==> src/rtl/switch_entry_fifo_if.sv <==
// Consumer-side stream of switch_entry_fifo: head entry, valid/ready handshake
// and occupancy status for display.
interface switch_entry_fifo_if #(
  parameter int unsigned AW = 2
);
  logic [7:0]  data_out;
  logic        data_valid;
  logic        data_ready;
  logic [AW:0] count;
  logic        full;
  logic        overflow;

  modport master (
    output data_out, data_valid, count, full, overflow,
    input  data_ready
  );

  modport slave (
    input  data_out, data_valid, count, full, overflow,
    output data_ready
  );
endinterface

==> src/rtl/switch_entry_fifo.sv <==
// Debounced switch-entry capture into a small FIFO drained over valid/ready.
// Optional sticky drop flag enabled by defining SWITCH_ENTRY_OVERFLOW_EN.

module switch_entry_debounce #(
  parameter int unsigned DEBOUNCE_CYCLES = 500000
) (
  input  logic clock,
  input  logic Reset,
  input  logic raw,
  output logic pulse
);
  localparam int unsigned CW = (DEBOUNCE_CYCLES > 2) ? $clog2(DEBOUNCE_CYCLES) : 1;
  localparam logic [CW-1:0] LAST = CW'(DEBOUNCE_CYCLES - 1);

  typedef enum logic [1:0] {RELEASED, PRESS_CHK, PRESSED, RELEASE_CHK} db_state_t;

  db_state_t     state, state_nxt;
  logic [CW-1:0] cnt, cnt_nxt;
  logic [1:0]    sync_q;
  logic          sync;

  assign sync = sync_q[1];

  always_ff @(posedge clock or posedge Reset) begin
    if (Reset) begin
      sync_q <= '0;
      state  <= RELEASED;
      cnt    <= '0;
    end else begin
      sync_q <= {sync_q[0], raw};
      state  <= state_nxt;
      cnt    <= cnt_nxt;
    end
  end

  always_comb begin
    state_nxt = state;
    cnt_nxt   = cnt;
    pulse     = 1'b0;
    unique case (state)
      RELEASED: begin
        if (sync) begin
          state_nxt = PRESS_CHK;
          cnt_nxt   = '0;
        end
      end
      PRESS_CHK: begin
        if (!sync) begin
          state_nxt = RELEASED;
        end else if (cnt == LAST) begin
          state_nxt = PRESSED;
          pulse     = 1'b1;
        end else begin
          cnt_nxt = cnt + CW'(1);
        end
      end
      PRESSED: begin
        if (!sync) begin
          state_nxt = RELEASE_CHK;
          cnt_nxt   = '0;
        end
      end
      RELEASE_CHK: begin
        if (sync) begin
          state_nxt = PRESSED;
        end else if (cnt == LAST) begin
          state_nxt = RELEASED;
        end else begin
          cnt_nxt = cnt + CW'(1);
        end
      end
      default: state_nxt = RELEASED;
    endcase
  end
endmodule

module switch_entry_fifo #(
  parameter int unsigned DEBOUNCE_CYCLES = 500000,
  parameter int unsigned DEPTH           = 4,
  parameter int unsigned AW              = 2
) (
  input  logic                   clock,
  input  logic                   Reset,
  input  logic [7:0]             sw_data,
  input  logic                   btn_enter,
  input  logic                   btn_clear,
  switch_entry_fifo_if.master    deq
);
  logic          enter_pulse, clear_pulse;
  logic [7:0]    mem [DEPTH];
  logic [AW-1:0] rd_ptr, wr_ptr;
  logic [AW:0]   count_q;
  logic          full, pop, push;

  switch_entry_debounce #(.DEBOUNCE_CYCLES(DEBOUNCE_CYCLES)) u_enter_db (
    .clock (clock),
    .Reset (Reset),
    .raw   (btn_enter),
    .pulse (enter_pulse)
  );

  switch_entry_debounce #(.DEBOUNCE_CYCLES(DEBOUNCE_CYCLES)) u_clear_db (
    .clock (clock),
    .Reset (Reset),
    .raw   (btn_clear),
    .pulse (clear_pulse)
  );

  assign full           = (count_q == (AW+1)'(DEPTH));
  assign deq.full       = full;
  assign deq.count      = count_q;
  assign deq.data_valid = (count_q != '0);
  assign deq.data_out   = mem[rd_ptr];

  // When full, a same-cycle pop frees the slot the push writes into.
  assign pop  = deq.data_valid && deq.data_ready;
  assign push = enter_pulse && (!full || pop);

  always_ff @(posedge clock or posedge Reset) begin
    if (Reset) begin
      rd_ptr  <= '0;
      wr_ptr  <= '0;
      count_q <= '0;
      for (int unsigned i = 0; i < DEPTH; i++) mem[i] <= '0;
    end else if (clear_pulse) begin
      rd_ptr  <= '0;
      wr_ptr  <= '0;
      count_q <= '0;
    end else begin
      if (push) begin
        mem[wr_ptr] <= sw_data;
        wr_ptr      <= wr_ptr + AW'(1);
      end
      if (pop) rd_ptr <= rd_ptr + AW'(1);
      unique case ({push, pop})
        2'b10:   count_q <= count_q + (AW+1)'(1);
        2'b01:   count_q <= count_q - (AW+1)'(1);
        default: count_q <= count_q;
      endcase
    end
  end

`ifdef SWITCH_ENTRY_OVERFLOW_EN
  logic overflow_q;
  logic drop;

  assign drop = enter_pulse && full && !pop;

  always_ff @(posedge clock or posedge Reset) begin
    if (Reset)            overflow_q <= 1'b0;
    else if (clear_pulse) overflow_q <= 1'b0;
    else if (drop)        overflow_q <= 1'b1;
  end

  assign deq.overflow = overflow_q;
`else
  assign deq.overflow = 1'b0;
`endif
endmodule

==> src/flat_wrapper.sv <==
// flat-port wrapper written by rule: the top's interface ports become plain ports
module switch_entry_fifo_flat 
#(
  parameter int unsigned DEBOUNCE_CYCLES = 500000,
  parameter int unsigned DEPTH           = 4,
  parameter int unsigned AW              = 2
)
  (clock, Reset, sw_data, btn_enter, btn_clear, deq_data_out, deq_data_valid, deq_count, deq_full, deq_overflow, deq_data_ready);
  switch_entry_fifo_if #(.AW(AW)) deq_i ();
  input  logic clock;
  input  logic Reset;
  input  logic [7:0] sw_data;
  input  logic btn_enter;
  input  logic btn_clear;
  output wire logic [$bits(deq_i.data_out)-1:0] deq_data_out;
  output wire logic [$bits(deq_i.data_valid)-1:0] deq_data_valid;
  output wire logic [$bits(deq_i.count)-1:0] deq_count;
  output wire logic [$bits(deq_i.full)-1:0] deq_full;
  output wire logic [$bits(deq_i.overflow)-1:0] deq_overflow;
  input wire logic [$bits(deq_i.data_ready)-1:0] deq_data_ready;
  assign deq_data_out = deq_i.data_out;
  assign deq_data_valid = deq_i.data_valid;
  assign deq_count = deq_i.count;
  assign deq_full = deq_i.full;
  assign deq_overflow = deq_i.overflow;
  assign deq_i.data_ready = deq_data_ready;
  switch_entry_fifo #(.DEBOUNCE_CYCLES(DEBOUNCE_CYCLES), .DEPTH(DEPTH), .AW(AW)) u_core (.clock(clock), .Reset(Reset), .sw_data(sw_data), .btn_enter(btn_enter), .btn_clear(btn_clear), .deq(deq_i));
endmodule
==> config.mk <==
export PLATFORM = ihp-sg13g2
export DESIGN_NAME = switch_entry_fifo_flat
export DESIGN_NICKNAME = d
export VERILOG_FILES = /design/src/rtl/switch_entry_fifo_if.sv /design/src/rtl/switch_entry_fifo.sv /design/src/flat_wrapper.sv
export SDC_FILE = /design/constraint.sdc
export NUM_CORES = 1
export LEC_CHECK = 0
export BUFFER_PORTS_ARGS = -buffer_cell sg13g2_buf_2
export CORE_ASPECT_RATIO = 1.75
export CORE_UTILIZATION = 54
export CTS_CLUSTER_DIAMETER = 150
export DETAILED_ROUTE_END_ITERATION = 8
export HOLD_SLACK_MARGIN = 0.05
export PLACE_DENSITY_LB_ADDON = 0.2
export SYNTH_ARGS = -nofsm -noshare
export SYNTH_HDL_FRONTEND = slang
export SYNTH_SLANG_ARGS = --single-unit
==> constraint.sdc <==
create_clock -name clock -period 2.8 [get_ports clock]
set_input_delay 0.56 -clock clock [delete_from_list [all_inputs] [get_ports clock]]
set_output_delay 0.56 -clock clock [all_outputs]
set_load 0.02 [all_outputs]
### Word-level counts from Yosys, hierarchy flattened

Cells that the tools add are included.

| cells by class | value |
|---|---|
| divide/modulo/power cells | 0 |
| muxes and demuxes | 44 |
| reduce and logical (&&, ||, !) cells | 16 |
| multiply operators | 0 |
| add/sub/neg operators | 6 |
| shift-type cells | 0 |
| bitwise gates (word level) | 3 |
| equality and inequality tests | 23 |
| $lt $le $gt $ge | 3 |

Operator list:

| operator | number |
|---|---|
| 2-to-1 mux 19 bit | 10 |
| case mux 19 bit (4 select lines) | 2 |
| adder 19 x 1 -> 19 bit (second input constant) | 2 |
| equality test 19 bit (second input constant) | 2 |
| bitwise mux 32 bit | 1 |
| 2-to-1 mux 2 bit | 16 |
| 2-to-1 mux 8 bit | 3 |
| binary-select mux 8 bit (select 2 bit) | 1 |
| demux 8 bit (select 2 bit) | 1 |
| inequality test 2 bit (second input constant) | 8 |
| case mux 2 bit (4 select lines) | 2 |
| AND reduction 4 bit | 4 |
| inequality test 3 bit (second input constant) | 4 |
| equality test 2 bit (second input constant) | 5 |
| equality test 2 x 1 -> 1 bit (second input constant) | 3 |
| greater-or-equal comparator 3 bit (second input constant) | 2 |
| 2-to-1 mux 1 bit | 6 |
| NOT 2 -> 3 bit | 2 |
| case mux 3 bit (2 select lines) | 1 |
| nonzero test 3 bit | 2 |
| adder 2 x 1 -> 2 bit (second input constant) | 2 |
| zero test 2 bit | 2 |
| nonzero test 2 bit | 2 |
| adder 3 x 1 -> 3 bit (second input constant) | 1 |
| 9 further kinds | 11 |

| word-level totals | value |
|---|---|
| bits in latches | 0 |
| memory bits (writable) | 0 |
| memories kept | 0 |
| logic and storage cells | 108 |
| bits in read-only memories | 0 |
| bits of input ports | 13 |
| register bits | 85 |

### Depth between registers and ports, before layout

| logic depth | value |
|---|---|
| word-level depth | 8 |
| mapped depth | 9 |
| gate-level depth less buffers | 7 |

### Cells and area by module

A second synthesis with hierarchy kept.

| second synthesis, totals | value |
|---|---|
| cell total of the unflattened synthesis | 389 |
| area, all modules | 7782.0 um2 |

Modules (own cells, without submodules):

| module | cells an instance | times used | area each (um2) |
|---|---|---|---|
| switch_entry_debounce | 128 | 2 | 2222.6 |
| switch_entry_fifo | 133 | 1 | 3336.7 |

### Least setup slack after synthesis

OpenSTA, ideal clock, no wires.

| timing | value |
|---|---|
| path type | input to register |
| from | input port deq_data_ready |
| to | register u_core.mem[0] (netlist name) |
| setup slack | 1.417 ns |
| stages | 6 |
| data required time | 2.678 ns |
| path buffers | 1 |
| data arrival time | 1.261 ns |
| path through | inv_1 a21oi_1 nand3b_1 nor3_1 buf_4 mux2_1 |

| on the way | value |
|---|---|
| longest elaborated chain between the ends | 4 |

Ends and longest elaborated chain:

| item | RTL line | RTL |
|---|---|---|
| from (decl) | flat_wrapper.sv:20 | `input wire logic [$bits(deq_i.data_ready)-1:0] deq_data_ready;` |
| logical AND 1 bit | switch_entry_fifo.sv:116 | `assign pop = deq.data_valid && deq.data_ready;` |
| logical OR 1 bit | switch_entry_fifo.sv:117 | `assign push = enter_pulse && (!full \|\| pop);` |
| logical AND 1 bit | switch_entry_fifo.sv:117 |  |
| AND reduction 2 bit (no source line) | - |  |
| to (signal, indexed assignment) | switch_entry_fifo.sv:131 | `mem[wr_ptr] <= sw_data;` |
| to (decl) | switch_entry_fifo.sv:90 | `logic [7:0] mem [DEPTH];` |

Every way passes these cells.
A chain may end at the register's enable or synchronous reset.

### Final worst setup path

| timing | value |
|---|---|
| from | register u_core.rd_ptr[0] |
| to | output port deq_data_out[5] |

| on the way | value |
|---|---|
| longest elaborated chain between the ends | 4 |

Ends and longest elaborated chain:

| item | RTL line | RTL |
|---|---|---|
| from (decl) | switch_entry_fifo.sv:91 | `logic [AW-1:0] rd_ptr, wr_ptr;` |
| from (signal assigned) | switch_entry_fifo.sv:134 | `if (pop) rd_ptr <= rd_ptr + AW'(1);` |
| NOT 2 -> 3 bit (not written as such) | switch_entry_fifo.sv:113 | `assign deq.data_out = mem[rd_ptr];` |
| binary-select mux 8 bit (select 2 bit) | switch_entry_fifo.sv:113 |  |
| 2-to-1 mux 8 bit (not written as such) (2 in series) | switch_entry_fifo.sv:113 |  |
| to (decl) | flat_wrapper.sv:15 | `output wire logic [$bits(deq_i.data_out)-1:0] deq_data_out;` |

Every way passes these cells. The select of a mux whose other input is x is not followed.

==> results.json <==
{
  "ant_nets": 0,
  "finalHoldViolCount": 0,
  "wl_um": 13400,
  "syn_inst": 466,
  "drv_fanout": 1,
  "synth.distinct_cells": 35,
  "gp_congestion": 0.462,
  "ys_ff_latch": 85,
  "path_class": "flip-flop to primary output",
  "nNetsFinal": 520,
  "root_buffer": "buf_8",
  "area_growth_pct": 9.83,
  "row_count": 43,
  "clock_sinks": 85,
  "setup_viol": 0,
  "place_area_mm2": 0.00843,
  "die_x_um": 129,
  "post_cts_resized": 0,
  "ctsLongestPathBuffers": 2,
  "fin_cells": 516,
  "ir_worst_vdd_mv": 6.28,
  "tightestPinTransition_ps": 487,
  "portBuffers": 25,
  "hold_buffers": 0,
  "overflow": 0,
  "cts_setup_buffers": 0,
  "grt_max_degree": 17,
  "drc": 0,
  "first_iter_violations": 198,
  "ff_latch_area_mm2": 0.00416,
  "n_antenna_cell": 0,
  "tapCellCount": 0,
  "coreArea_mm2": 0.0153,
  "synth_top_area_cell": "dfrbpq_1",
  "ys.flop_type": "dfrbpq_1",
  "design_area_mm2": 0.00924,
  "maxCapViolCount": 0,
  "max_freq_mhz": 545,
  "cts_tree": "done",
  "grt_antenna_before_repair": 0,
  "start_util_pct": 55.0,
  "synth_common_cells": "dfrbpq_1 (85), nand2_1 (39), mux2_1 (38)",
  "place_hpwl_um": 10000,
  "cp.required_ps": 2240,
  "yosysMostFrequentCell": "dfrbpq_1",
  "seq_area_frac_synth_pct": 49.5,
  "ys.warnings.count": 1,
  "post-route-period-util_pct": 65.5,
  "utilization_pct": 60.4,
  "worst_setup_path_end_kind": "primary output",
  "worst_setup_path_start_kind": "flip-flop",
  "wire_per_inst_um": 26.0,
  "hp-class": "flip-flop to flip-flop",
  "cts-buffers-inserted": 17,
  "status": "finished, violations left",
  "clk_latency_ps": 300,
  "powerDensity_mw_per_mm2": 351,
  "place_inst": 488,
  "crit_fanout": 8,
  "cts_max_level": 4,
  "grt_pass1_vias": 3436,
  "fillers": 748,
  "synth_area_mm2": 0.00841,
  "die_area_mm2": 0.0259,
  "fin_crit_ps": 1830,
  "num_vias": 3542,
  "slew_violations": 0,
  "pin_count": 27,
  "tns_ps": 0,
  "skew_ps": 10.9,
  "synthTopCellsByArea": "dfrbpq_1 (49%), mux2_1 (8.2%), o21ai_1 (3.7%)",
  "yosysTopAreaCellShare_pct": 49.5,
  "postSynthAreaPerCell_um2": 18.1,
  "routed_via_density": 6.86,
  "syn_nets": 479,
  "track_usage_pct": 7.52,
  "rsz0062_at_grt": "false",
  "worstPathArrival_ps": 1270,
  "violations": "fanout limit",
  "die_h_um": 200,
  "relSlewSlack_pct": 80.6,
  "path_clk_slew_ps": 30,
  "firstDrtPassIters": 5,
  "drive_gt1_share_pct": 10.1,
  "grt_first_pass_wirelength_um": 21700,
  "multiInputGateArea_mm2": 0.00363,
  "p_leak_nw": 442
}
[logic make-up after synthesis]
kind of cell           Yosys count  synth area share (%)
flip-flops                      85                  49.5
other                            1                0.0863
AO/OA/AOI/OAI                   74                  8.41
buffers and inverters           64                  7.29
multiplexers                    46                  11.8
AND/OR/NAND/NOR                189                  21.7
XOR/XNOR                         7                  1.21
[registers in the layout, indices dropped and copies added (netlist names)]
signal                    count
u_core.rd_ptr                 2
u_core.u_enter_db.cnt        19
u_core.u_clear_db.state       2
u_core.mem                   32
u_core.wr_ptr                 2
u_core.u_enter_db.sync_q      2
u_core.u_clear_db.sync_q      2
u_core.u_enter_db.state       2
u_core.u_clear_db.cnt        19
u_core.deq.count              3
[placed cells by master, fill, tap and decap left out, types with 5 or more instances in the layout]
master,n
a21o_1,7
inv_1,34
nor2b_1,9
o21ai_1,34
mux2_1,38
buf_2,25
nor3_1,14
dfrbpq_1,85
nand2b_1,12
a21oi_1,27
or2_1,5
nor4_1,18
nand3_1,15
and2_1,12
xnor2_1,5
nand2_1,39
mux4_1,8
or4_1,5
buf_16,16
buf_1,37
nor2_1,20
nand4_1,19
a22oi_1,6
[layout make-up]
cell class / count / share of cell area [%]
multi-input cells: 316 / 39.3
clock inverters: 11 / 0.648
flip-flops and latches: 85 / 45.1
repair buffers: 62 / 5.36
clock buffers: 17 / 8.11
tie cells: 1 / 0.0785
inverters: 24 / 1.47
[critical path, stage by stage (launching register included)]
cell	delay, ps
dfrbpq_1	210
buf_1	340
mux4_1	330
buf_2	110
[through the flow]
step | hold slack, ps | power [mW] | setup slack (ps)
after floorplan | 184 | 1.96 | 561
after global placement | 185 | 2.00 | 1040
after detailed placement | 188 | 2.00 | 944
after CTS | 196 | 3.26 | 942
after global routing | 200 | 3.33 | 862
final | 195 | 3.24 | 966
[where the power goes]
part	total, mW	internal (mW)	switching [mW]
logic	0.260	0.159	0.101
clock network	1.25	0.866	0.388
registers	1.73	1.70	0.0297
[final timing paths]
path | startpoint | endpoint | slack (ps) | cells past startpoint
max in group asynchronous | Reset | u_core.mem[12] | 1520 | 5
worst min register to register | u_core.u_clear_db.sync_q[0] | u_core.u_clear_db.sync_q[1] | 190 | 0
worst min-delay path | u_core.u_clear_db.sync_q[0] | u_core.u_clear_db.sync_q[1] | 190 | 0
worst max-delay path | u_core.rd_ptr[0] | deq_data_out[5] | 970 | 3
min in group asynchronous | Reset | u_core.u_enter_db.cnt[5] | 590 | 2
worst max register to register | u_core.u_enter_db.cnt[1] | u_core.mem[23] | 1020 | 6
[metal layers]
| layer | up-vias | track usage (%) | routed length [um] |
|---|---|---|---|
| Metal5 | - | 0 | 0 |
| Metal3 | 124 | 9.81 | 4970 |
| Metal1 | 1818 | - | - |
| Metal4 | 0 | 0.516 | 738 |
| Metal2 | 1600 | 20.9 | 7720 |
Power figures use the tool's default switching activity.
